[config.mk]
export PLATFORM = ihp-sg13g2
export DESIGN_NAME = decode_stage
export DESIGN_NICKNAME = d
export VERILOG_FILES = /design/src/rtl/decode_stage.sv
export SDC_FILE = /design/constraint.sdc
export NUM_CORES = 2
export LEC_CHECK = 0
export BUFFER_PORTS_ARGS = -buffer_cell sg13g2_buf_4
export CAP_MARGIN = 20
export CORE_UTILIZATION = 50
export DETAILED_ROUTE_END_ITERATION = 7
export MAX_ROUTING_LAYER = Metal4
export PLACE_DENSITY = 0.68
export SYNTH_ARGS = -nofsm -noshare
export SYNTH_HDL_FRONTEND = slang
export SYNTH_SLANG_ARGS = --single-unit
[constraint.sdc]
create_clock -name clk -period 1.49 [get_ports clk]
set_input_delay 0.149 -clock clk [delete_from_list [all_inputs] [get_ports clk]]
set_output_delay 0.149 -clock clk [all_outputs]
set_load 0.02 [all_outputs]
[src/rtl/decode_stage.sv]
// MIPS instruction-decode stage: control decode, 32x32 register file with
// write-first bypass, load-use stall detection and ID/EX pipeline register.
module decode_stage #(
  parameter int          NUM_REGS       = 32,
  parameter logic [31:0] RESET_PC_PLUS4 = 32'd0
) (
  input  logic        clk,
  input  logic        reset,
  input  logic [63:0] IF_ID,
  input  logic        flush,
  input  logic        ex_mem_read,
  input  logic [4:0]  ex_rt,
  input  logic        wb_reg_write,
  input  logic [4:0]  wb_write_reg,
  input  logic [31:0] wb_write_data,
  output logic        stall,
  output logic [1:0]  out_WB,
  output logic [2:0]  out_M,
  output logic [3:0]  out_EX,
  output logic [31:0] out_incremented_PC,
  output logic [31:0] out_regData1,
  output logic [31:0] out_regData2,
  output logic [31:0] out_sign_extended_offset,
  output logic [4:0]  out_rs,
  output logic [4:0]  out_rt,
  output logic [4:0]  out_rd
);

  typedef struct packed {
    logic [1:0]  wb;
    logic [2:0]  m;
    logic [3:0]  ex;
    logic [31:0] pc;
    logic [31:0] data1;
    logic [31:0] data2;
    logic [31:0] sext;
    logic [4:0]  rs;
    logic [4:0]  rt;
    logic [4:0]  rd;
  } id_ex_t;

  logic [31:0] instr;
  logic [31:0] pc_plus4;
  logic [5:0]  op;
  logic [4:0]  rs;
  logic [4:0]  rt;
  logic [4:0]  rd;
  logic [15:0] imm;
  logic [8:0]  ctrl;
  logic [31:0] sext;

  assign instr    = IF_ID[31:0];
  assign pc_plus4 = IF_ID[63:32];
  assign op       = instr[31:26];
  assign rs       = instr[25:21];
  assign rt       = instr[20:16];
  assign rd       = instr[15:11];
  assign imm      = instr[15:0];
  assign sext     = {{16{imm[15]}}, imm};

  // ctrl = {RegWrite, MemtoReg, Branch, MemRead, MemWrite, ALUOp[1:0], RegDst, ALUSrc}
  always_comb begin
    ctrl = 9'b00_000_0000;
    case (op)
      6'h00:   ctrl = 9'b10_000_1010;
      6'h23:   ctrl = 9'b11_010_0001;
      6'h2B:   ctrl = 9'b00_001_0001;
      6'h04:   ctrl = 9'b00_100_0100;
      6'h08:   ctrl = 9'b10_000_0001;
      default: ctrl = 9'b00_000_0000;
    endcase
  end

  // Register file: flop-based because reset must clear every entry.
  logic [31:0] regs_q [NUM_REGS];
  logic        wb_we;

  assign wb_we = wb_reg_write && (wb_write_reg != 5'd0);

  always_ff @(posedge clk) begin
    if (reset) begin
      for (int i = 0; i < NUM_REGS; i++) begin
        regs_q[i] <= '0;
      end
    end else if (wb_we && (32'(wb_write_reg) < NUM_REGS)) begin
      regs_q[wb_write_reg] <= wb_write_data;
    end
  end

  logic [4:0]  rd_addr [2];
  logic [31:0] rd_data [2];

  assign rd_addr[0] = rs;
  assign rd_addr[1] = rt;

  generate
    for (genvar gi = 0; gi < 2; gi++) begin : g_read
      always_comb begin
        rd_data[gi] = '0;
        if (rd_addr[gi] == 5'd0) begin
          rd_data[gi] = '0;
        end else if (wb_we && (wb_write_reg == rd_addr[gi])) begin
          rd_data[gi] = wb_write_data;
        end else if (32'(rd_addr[gi]) < NUM_REGS) begin
          rd_data[gi] = regs_q[rd_addr[gi]];
        end
      end
    end
  endgenerate

  // Flush takes priority, so a squashed load-use never reports a stall.
  assign stall = ex_mem_read && (ex_rt != 5'd0) &&
                 ((ex_rt == rs) || (ex_rt == rt)) && !flush;

  id_ex_t id_ex_q;
  id_ex_t id_ex_d;

  always_comb begin
    id_ex_d = '0;
    if (!flush && !stall) begin
      id_ex_d.wb    = ctrl[8:7];
      id_ex_d.m     = ctrl[6:4];
      id_ex_d.ex    = ctrl[3:0];
      id_ex_d.pc    = pc_plus4;
      id_ex_d.data1 = rd_data[0];
      id_ex_d.data2 = rd_data[1];
      id_ex_d.sext  = sext;
      id_ex_d.rs    = rs;
      id_ex_d.rt    = rt;
      id_ex_d.rd    = rd;
    end
  end

  always_ff @(posedge clk) begin
    if (reset) begin
      id_ex_q    <= '0;
      id_ex_q.pc <= RESET_PC_PLUS4;
    end else begin
      id_ex_q <= id_ex_d;
    end
  end

  assign out_WB                   = id_ex_q.wb;
  assign out_M                    = id_ex_q.m;
  assign out_EX                   = id_ex_q.ex;
  assign out_incremented_PC       = id_ex_q.pc;
  assign out_regData1             = id_ex_q.data1;
  assign out_regData2             = id_ex_q.data2;
  assign out_sign_extended_offset = id_ex_q.sext;
  assign out_rs                   = id_ex_q.rs;
  assign out_rt                   = id_ex_q.rt;
  assign out_rd                   = id_ex_q.rd;

endmodule
[ihp-sg13g2_excerpts/config.mk]
# Excerpt of ihp-sg13g2/config.mk
# A value set with ?= is a default, which the design's own settings replace.
export DONT_USE_CELLS += \
sg13g2_lgcp_1 \
sg13g2_sighold \
sg13g2_slgcp_1 \
sg13g2_dfrbp_2
export IO_PLACER_V ?= Metal2
export IO_PLACER_H ?= Metal3
export CORE_MARGIN ?= 17.5
export PLACE_DENSITY ?= 0.65
export MIN_ROUTING_LAYER    ?= Metal2
export MAX_ROUTING_LAYER    ?= Metal5
[ihp-sg13g2_excerpts/tech.lef]
# Excerpt of ihp-sg13g2/lef/sg13g2_tech.lef
LAYER Metal1
  TYPE ROUTING ;
  DIRECTION HORIZONTAL ;
  PITCH 0.42 ;
  WIDTH 0.16 ;
END Metal1
LAYER Metal2
  TYPE ROUTING ;
  DIRECTION VERTICAL ;
  PITCH 0.48 ;
  WIDTH 0.20 ;
END Metal2
LAYER Metal3
  TYPE ROUTING ;
  DIRECTION HORIZONTAL ;
  PITCH 0.42 ;
  WIDTH 0.20 ;
END Metal3
LAYER Metal4
  TYPE ROUTING ;
  DIRECTION VERTICAL ;
  PITCH 0.48 ;
  WIDTH 0.20 ;
END Metal4
LAYER Metal5
  TYPE ROUTING ;
  DIRECTION HORIZONTAL ;
  PITCH 0.42 ;
  WIDTH 0.20 ;
END Metal5
# Excerpt of ihp-sg13g2/lef/sg13g2_stdcell.lef
SITE CoreSite
  CLASS CORE ;
  SIZE 0.48 BY 3.78 ;
END CoreSite
[ihp-sg13g2_excerpts/setRC.tcl]
# Excerpt of ihp-sg13g2/setRC.tcl
# Resistance in kohm and capacitance in pF, per um of wire. Final timing uses extracted values instead.
set_layer_rc -layer Metal2 -resistance 2.53519E-03 -capacitance 1.69121E-04
set_layer_rc -layer Metal3 -resistance 1.54329E-03 -capacitance 1.82832E-04
set_layer_rc -layer Metal4 -resistance 6.31424E-04 -capacitance 1.66454E-04
set_layer_rc -layer Metal5 -resistance 6.84051E-04 -capacitance 8.57431E-05
set_wire_rc -signal -resistance 2.07259E-03 -capacitance 1.73072E-04
set_wire_rc -clock -resistance 2.48603E-03 -capacitance 1.44812E-04
[ihp-sg13g2_excerpts/cells.lib]
/* Parts of the Liberty data used for synthesis and timing (excerpt, values as in the source). It
   holds, for a selection of cell families, the type with the most instances after synthesis. It
   also covers part of the worst setup path after synthesis. Delay tables are given for some arcs of
   that path. Other cells, attributes and tables are omitted. */
/* ihp-sg13g2/lib/sg13g2_stdcell_typ_1p20V_25C.lib */
library (sg13g2_stdcell_typ_1p20V_25C) {
  delay_model : table_lookup;
  capacitive_load_unit (1,pf);
  leakage_power_unit : "1pW";
  time_unit : "1ns";
  voltage_unit : "1V";
  nom_temperature : 25;
  nom_voltage : 1.2;
  operating_conditions (sg13g2_stdcell_typ_1p20V_25C) {
    process : 1;
    temperature : 25;
    voltage : 1.2;
  }
  lu_table_template (TIMING_DELAY_7x7ds1) {
    variable_1 : input_net_transition;
    variable_2 : total_output_net_capacitance;
  }
  cell (sg13g2_a21oi_2) {
    area : 14.5152;
    pin (Y) {
      direction : "output";
      function : "!((A1*A2)+B1)";
      max_capacitance : 0.6;
      timing () {
        related_pin : "A2";
        timing_sense : negative_unate;
        timing_type : combinational;
        cell_rise (TIMING_DELAY_7x7ds1) {
          index_1 ("0.0186, 0.0966, 0.174, 0.3294, 0.6408, 1.263, 2.5074");
          index_2 ("0.001, 0.0468, 0.078, 0.1296, 0.216, 0.36, 0.6");
          values ( \
            "0.0509954, 0.185723, 0.276053, 0.425305, 0.674506, 1.09062, 1.78287", \
            "0.0785486, 0.218856, 0.309313, 0.458601, 0.708429, 1.12431, 1.81796", \
            "0.0945351, 0.246691, 0.338073, 0.487466, 0.737381, 1.15398, 1.84574", \
            "0.115043, 0.29586, 0.39299, 0.545452, 0.796008, 1.21197, 1.90491", \
            "0.139365, 0.374467, 0.487033, 0.653668, 0.913164, 1.33236, 2.02566", \
            "0.166534, 0.485578, 0.62723, 0.82579, 1.11708, 1.55978, 2.26214", \
            "0.203125, 0.633946, 0.824522, 1.08217, 1.43557, 1.9471, 2.70491" \
          );
        }
      }
    }
    pin (A1) {
      direction : "input";
      capacitance : 0.00581304;
    }
    pin (A2) {
      direction : "input";
      capacitance : 0.00608028;
    }
    pin (B1) {
      direction : "input";
      capacitance : 0.00564011;
    }
  }
  cell (sg13g2_dfrbpq_1) {
    area : 48.9888;
    cell_leakage_power : 510.516;
    pin (Q) {
      direction : "output";
      function : "IQ";
      max_capacitance : 0.3;
    }
    pin (CLK) {
      direction : "input";
      capacitance : 0.00276968;
    }
    pin (D) {
      direction : "input";
      capacitance : 0.00141962;
    }
    pin (RESET_B) {
      direction : "input";
      capacitance : 0.00508666;
    }
    ff (IQ,IQN) {
      clear : "RESET_B'";
      clocked_on : "CLK";
      next_state : "D";
    }
  }
  cell (sg13g2_nand2b_1) {
    area : 9.072;
    cell_leakage_power : 128.618;
    pin (Y) {
      direction : "output";
      function : "!(!A_N*B)";
      max_capacitance : 0.3;
    }
    pin (A_N) {
      direction : "input";
      capacitance : 0.00224218;
    }
    pin (B) {
      direction : "input";
      capacitance : 0.00302537;
    }
  }
  cell (sg13g2_nand4_1) {
    area : 10.8864;
    pin (Y) {
      direction : "output";
      function : "!(A*B*C*D)";
      max_capacitance : 0.3;
      timing () {
        related_pin : "D";
        timing_sense : negative_unate;
        timing_type : combinational;
        cell_fall (TIMING_DELAY_7x7ds1) {
          index_1 ("0.0186, 0.0966, 0.174, 0.3294, 0.6408, 1.263, 2.5074");
          index_2 ("0.001, 0.0234, 0.039, 0.0648, 0.108, 0.18, 0.3");
          values ( \
            "0.0829563, 0.26089, 0.383439, 0.585524, 0.924268, 1.4886, 2.429", \
            "0.108794, 0.289985, 0.412895, 0.615797, 0.954387, 1.51909, 2.45905", \
            "0.1265, 0.313436, 0.436884, 0.639755, 0.978807, 1.54337, 2.48389", \
            "0.15249, 0.354015, 0.480567, 0.684932, 1.02435, 1.58912, 2.53059", \
            "0.187634, 0.422377, 0.557601, 0.77073, 1.11463, 1.68012, 2.62139", \
            "0.228723, 0.531543, 0.685669, 0.918641, 1.28188, 1.86062, 2.80524", \
            "0.284925, 0.693449, 0.885356, 1.15815, 1.56272, 2.18255, 3.1595" \
          );
        }
      }
    }
    pin (A) {
      direction : "input";
      capacitance : 0.00287103;
    }
    pin (B) {
      direction : "input";
      capacitance : 0.00301034;
    }
    pin (C) {
      direction : "input";
      capacitance : 0.00302907;
    }
    pin (D) {
      direction : "input";
      capacitance : 0.00299934;
    }
  }
  cell (sg13g2_o21ai_1) {
    area : 9.072;
    cell_leakage_power : 126.64;
    pin (Y) {
      direction : "output";
      function : "!((A1+A2)*B1)";
      max_capacitance : 0.3;
    }
    pin (A1) {
      direction : "input";
      capacitance : 0.00337155;
    }
    pin (A2) {
      direction : "input";
      capacitance : 0.0033406;
    }
    pin (B1) {
      direction : "input";
      capacitance : 0.00320963;
    }
  }
}
Word-level counts from Yosys, hierarchy flattened
Memories as Yosys holds them, arrays and structs flattened. A register that Yosys moved wholly into a read port is not among the register bits.
Index checks and enable logic that the tools add are counted.
{"block": "op_classes", "bitwise_logic": 1, "eq_ne": 6, "mux": 9, "n_reduce_logical": 17}
{"operator": "9-bit case mux with 5 select lines", "count": 1}
{"operator": "32-bit two-way mux", "count": 1}
{"operator": "32-bit OR reduction", "count": 1}
{"operator": "6-bit equality test, second input constant", "count": 2}
{"operator": "5-bit equality test", "count": 2}
{"operator": "5-bit zero test", "count": 2}
{"operator": "5-bit nonzero test", "count": 2}
{"operator": "6-bit by 3-bit equality test with 1-bit output, second input constant", "count": 1}
{"operator": "6-bit by 4-bit equality test with 1-bit output, second input constant", "count": 1}
{"operator": "6-bit zero test", "count": 1}
{"operator": "1-bit two-way mux", "count": 6}
{"operator": "3-bit OR reduction", "count": 2}
{"operator": "1-bit logical AND", "count": 5}
{"operator": "5-bit two-way mux", "count": 1}
{"operator": "1-bit zero test", "count": 2}
{"operator": "2-bit OR reduction", "count": 1}
{"operator": "1-bit logical OR", "count": 1}
{"operator": "1-bit NOT", "count": 1}
{"block": "totals", "memories": 1, "register_bits": 72, "ram_bits": 1024}
{"memory": "regs_q", "words": 32, "word_bits": 32, "rd": 2, "rd_ports_with_merged_regs": 2, "wr": 32, "line_no": "75", "source": "logic [31:0] regs_q [NUM_REGS];"}

Depth between registers and ports, before layout
{"block": "logic_depth", "ltp_word": 8, "depth_mapped": 11}

Least setup slack after synthesis
Ideal clock, no wire load.
{"block": "synth_timing", "path_kind": "input -> register", "startpoint": "input port IF_ID[21]", "endpoint": "register out_regData1[27] (netlist name)", "setup_time_ns": 0.122, "t_required_ns": 1.368, "slack_ns": 0.312, "t_arrival_ns": 1.056, "cell_stages": 9, "path_buffers": 4, "cell_sequence": "buf_16 -> buf_16 -> buf_16 -> buf_16 -> mux4_1 -> nor2_2 -> nor4_2 -> nand4_1 -> a21oi_2"}
{"block": "synth_between", "elab_chain_len": 8}
{"element": "start: declaration", "line_no": "9", "source": "input logic [63:0] IF_ID,"}
{"element": "5-bit equality test", "line_no": "113", "source": "((ex_rt == rs) || (ex_rt == rt)) && !flush;"}
{"element": "1-bit logical OR", "line_no": "113"}
{"element": "1-bit logical AND", "line_no": "112", "source": "assign stall = ex_mem_read && (ex_rt != 5'd0) &&"}
{"element": "1-bit logical AND", "line_no": "113"}
{"element": "1-bit zero test", "line_no": "120", "source": "if (!flush && !stall) begin"}
{"element": "1-bit logical AND", "line_no": "120"}
{"element": "1-bit NOT (no line)"}
{"element": "3-bit OR reduction (no line)"}
Several ways; a longest one is shown, not always the timed one.
A chain may end at the register's enable or synchronous reset.

Worst setup path after layout
{"block": "layout_timing", "startpoint": "input port IF_ID[16]", "endpoint": "register id_ex_q (netlist bit out_EX[1])"}
{"block": "layout_between", "elab_chain_len": 8}
{"element": "5-bit equality test", "line_no": "113"}
{"element": "1-bit logical OR", "line_no": "113"}
{"element": "1-bit logical AND", "line_no": "112"}
{"element": "1-bit logical AND", "line_no": "113"}
{"element": "1-bit zero test", "line_no": "120"}
{"element": "1-bit logical AND", "line_no": "120"}
{"element": "1-bit NOT (no line)"}
{"element": "2-bit OR reduction (no line)"}
{"element": "end signal: assignment", "line_no": "139", "source": "id_ex_q <= id_ex_d;"}
{"element": "end: declaration", "line_no": "115", "source": "id_ex_t id_ex_q;"}
Every way passes these cells.

The excerpt's cells in the synthesized netlist
{"cell": "o21ai_1", "count": 1172, "total_area_um2": 10632.4}
{"cell": "dfrbpq_1", "count": 1120, "total_area_um2": 54867.5}
{"cell": "nand2b_1", "count": 1110, "total_area_um2": 10069.9}
{"cell": "nand4_1", "count": 9, "total_area_um2": 98.0}
{"cell": "a21oi_2", "count": 3, "total_area_um2": 43.5}
{"cell": "types not in the excerpt (36)", "count": 3233, "total_area_um2": 47074.8}
{"cell": "total", "count": 6647, "total_area_um2": 122786.0}

Slew, load and delay along the worst setup path after synthesis
Ideal clock, no wire load.
{"block": "synth_launch", "path_kind": "input -> register", "input_arrival_ns": 0.1490}
{"cell": "buf_16", "arc": "A -> X", "edges": "fall -> fall", "in_slew_ns": 0.0000, "load_pF": 0.0692, "arc_delay_ns": 0.0664, "out_arrival_ns": 0.2154}
{"cell": "buf_16", "arc": "A -> X", "edges": "fall -> fall", "in_slew_ns": 0.0282, "load_pF": 0.1006, "arc_delay_ns": 0.0854, "out_arrival_ns": 0.3008}
{"cell": "buf_16", "arc": "A -> X", "edges": "fall -> fall", "in_slew_ns": 0.0348, "load_pF": 0.0936, "arc_delay_ns": 0.0874, "out_arrival_ns": 0.3882}
{"cell": "buf_16", "arc": "A -> X", "edges": "fall -> fall", "in_slew_ns": 0.0338, "load_pF": 0.0641, "arc_delay_ns": 0.0816, "out_arrival_ns": 0.4698}
{"cell": "mux4_1", "arc": "S0 -> X", "edges": "fall -> rise", "in_slew_ns": 0.0283, "load_pF": 0.0058, "arc_delay_ns": 0.1975, "out_arrival_ns": 0.6673}
{"cell": "nor2_2", "arc": "B -> Y", "edges": "rise -> fall", "in_slew_ns": 0.0458, "load_pF": 0.0058, "arc_delay_ns": 0.0339, "out_arrival_ns": 0.7012}
{"cell": "nor4_2", "arc": "A -> Y", "edges": "fall -> rise", "in_slew_ns": 0.0247, "load_pF": 0.0031, "arc_delay_ns": 0.1259, "out_arrival_ns": 0.8272}
{"cell": "nand4_1", "arc": "D -> Y", "edges": "rise -> fall", "in_slew_ns": 0.0905, "load_pF": 0.0060, "arc_delay_ns": 0.1471, "out_arrival_ns": 0.9742}
{"cell": "a21oi_2", "arc": "A2 -> Y", "edges": "fall -> rise", "in_slew_ns": 0.1069, "load_pF": 0.0014, "arc_delay_ns": 0.0819, "out_arrival_ns": 1.0562}
{"block": "synth_capture", "t_arrival_ns": 1.0562, "t_required_ns": 1.3677, "slack_ns": 0.3116}

==> flow_metrics.env <==
export IMPL_cts_root_buf="buf_16"
export IMPL_clk_latency_ns=0.45
export IMPL_status="finished, violations left"
export IMPL_drt_pass1_iter_count=7
export IMPL_rsz0062_at_grt="false"
export IMPL_ir_drop_v=0.0412
export IMPL_finalHoldViolations=0
export IMPL_synth_ff_type="dfrbpq_1"
export IMPL_final_cell_area_um2=151000
export IMPL_clkTransAtPathRegs_ns=0.02
export IMPL_fin_crit_sh_pct=99.4
export IMPL_r2r_start="regs_q[13][9]"
export IMPL_tns_ns=0
export IMPL_antenna_found_initial=5
export IMPL_dieArea_um2=281000
export IMPL_ios=264
export IMPL_cts_tree="done"
export IMPL_slowest_stage="dlygate4sd3_1"
export IMPL_ys_ff_latch=1120
export IMPL_layout_drive_gt1_share_pct=14.3
export IMPL_fin_nets=9103
export IMPL_initialDrtViolationCount=4780
export IMPL_routabilityCongestion=0.658
export IMPL_setup_viol=0
export IMPL_hp_class="primary input to flop"
export IMPL_period_needed_ns=1.48
export IMPL_finalHoldWorstSlack_ns=0.187
export IMPL_top_layer="Metal4"
export IMPL_grt_pass1_wl_mm=487
export IMPL_cts_buffer_depth=4
export IMPL_drv_slew=0
export IMPL_synth_cell_types=41
export IMPL_min_delay_start="wb_write_reg[4]"
export IMPL_viasPerCell=6.49
export IMPL_grt_overflow=0
export IMPL_postCtsSetupRepairBufs=0
export IMPL_wirelength_mm=349
export IMPL_wl_metal4_mm=30.2
export IMPL_place_area_um2=140000
export IMPL_numCtsBuffers=189
export IMPL_die_y_um=531
export IMPL_synth_largest_area_cell="dfrbpq_1"
export IMPL_relSlewSlack_pct=83.8
export IMPL_synthToLayoutAreaGrowth_pct=22.8
export IMPL_n_antenna_cell=0
export IMPL_synth_cells=6647
export IMPL_wl_metal2_mm=162
export IMPL_required_ns=1.80
export IMPL_dp_hpwl_mm=273
export IMPL_wl_metal3_mm=156
export IMPL_syn_area_um2=123000
export IMPL_fp_coreArea_um2=243000
export IMPL_synth_most_common_cell="o21ai_1"
export IMPL_avgSynthCellArea_um2=18.5
export IMPL_synthTopCellsByArea="dfrbpq_1, mux4_1, o21ai_1"
export IMPL_maxCapViolations=0
export IMPL_grt_max_degree=17
export IMPL_yosys_area_top_type_share_pct=44.7
export IMPL_max_freq_mhz=675
export IMPL_yosys_warnings=1
export IMPL_start_kind="primary input"
export IMPL_cp_slowest_stage_delay_ns=0.39
export IMPL_critical_path_startpoint="IF_ID[16]"
export IMPL_die_w_um=531
export IMPL_fin_ws_ns=0.00934
export IMPL_wire_per_inst_um=38.7
export IMPL_powerDensity_nw_per_um2=513
export IMPL_seq_area_frac_synth_pct=44.7
export IMPL_taps=0
export IMPL_drv_fanout=1
export IMPL_clock_sinks=1120
export IMPL_clock_skew_ns=0.0193
export IMPL_ant_nets=0
export IMPL_violations="fanout limit"
export IMPL_place_ws_ns=-0.585
export IMPL_crit_fanout=8
export IMPL_grtUsageTotal_pct=21.3
export IMPL_htree_levels=5
export IMPL_worst_setup_path_type="primary input to flop"
export IMPL_vias=58400
export IMPL_drc=0
export IMPL_initial_utilization_pct=50.5
export IMPL_crit_chain="buf_4 > buf_8 > buf_4 > xor2_1 > nor2_1 > a22oi_1 > or2_1 > buf_1 > nand2_2 > buf_8 > nor3_1 > dlygate4sd3_1"
export IMPL_ys_top_cells_by_count="o21ai_1, dfrbpq_1, nand2b_1"
export IMPL_critPathArrivalTime_ns=1.79
export IMPL_fin_cells=9002
export IMPL_dp_cells=8714
export IMPL_worstMarginPinSlew_ns=0.405
export IMPL_port_buffers=263
export IMPL_p_leak_nw=6960
export IMPL_cp_end_kind="flop"
export IMPL_grt_pass1_vias=56300
export IMPL_std_cell_rows=130
==> kinds of logic (layout without fill, tap and decap cells) <==
logic type / Yosys count / count (layout) / share of synthesized area [%]
other: 1 / 1120 / 0.00591
buffers and inverters: 783 / 2019 / 10.8
xor gates and xnor gates: 20 / 20 / 0.236
and+or+nand+nor: 2760 / 2760 / 19.2
AOI/OAI and AO/OA: 1419 / 1419 / 11.0
muxes: 544 / 544 / 14.0
DFF: 1120 / 1120 / 44.7
==> registers in the layout, summed over array words and instances (netlist names) <==
signal	cells
regs_q	992
out_incremented_PC	32
out_regData1	32
out_regData2	32
out_sign_extended_offset	11
out_rd	5
out_rs	5
out_rt	5
out_EX	3
out_WB	2
out_M	1
==> critical path, delay by kind of cell <==
family	cells	cell delay, ns
xor+xnor	1	0.13
simple gates	4	0.42
compound gates	1	0.09
buf+inv	6	0.99
==> placed cells by master (no fill, tap or decap), types with 61 or more instances in the layout <==
master and instances:
buf_2 240, nand2_1 1061, and2_1 65, a21oi_1 61
o21ai_1 1172, buf_8 328, mux2_1 177, dlygate4sd3_1 87
buf_16 240, a22oi_1 92, a221oi_1 82, tiehi 1120
buf_1 719, mux4_1 367, nor2_1 206, buf_4 391
dfrbpq_1 1120, nand2b_1 1110
==> area by class of cell <==
type	instances	area, um^2
fill	11800	92400
inverter	14	88.9
multi-input combinational	4743	54600
clock buffer	201	9120
tie	1120	8130
sequential	1120	54900
timing repair buffer	1804	24000
==> routing by layer <==
metal	track usage, %	vias up
Metal1	-	27700
Metal3	25.2	2915
Metal5	-	-
Metal4	1.82	0
Metal2	35.9	27700
==> where the power goes <==
part	internal [mW]	switching, mW	total [mW]
clock network	19.6	10.1	29.7
registers	41.1	0.176	41.3
logic	3.28	3.06	6.34
==> worst paths after layout <==
path / cells past startpoint / slack [ns] / end
max reg2reg: 7 / 0.14 / out_regData1[9]
min: 6 / 0.19 / regs_q[29][10]
min reg2reg: 2 / 0.31 / regs_q[15][20]
max: 12 / 0.009 / out_EX[1]
==> metrics by stage <==
stage          util (%)  power (mW)
6_report           62.0        77.4
5_1_grt            62.0        78.7
4_1_cts            62.0        77.0
3_5_place_dp       57.7        47.6
3_3_place_gp       57.7        47.6
2_1_floorplan         -        45.7
==> timing repair <==
item                                    4_1_cts  5_1_grt
hold endpoints to repair                    535        0
gates resized for setup                       1        2
hold buffers                                 87        0
endpoints found under the setup margin        3        4
No activity file was read; power rests on OpenSTA's default activity.
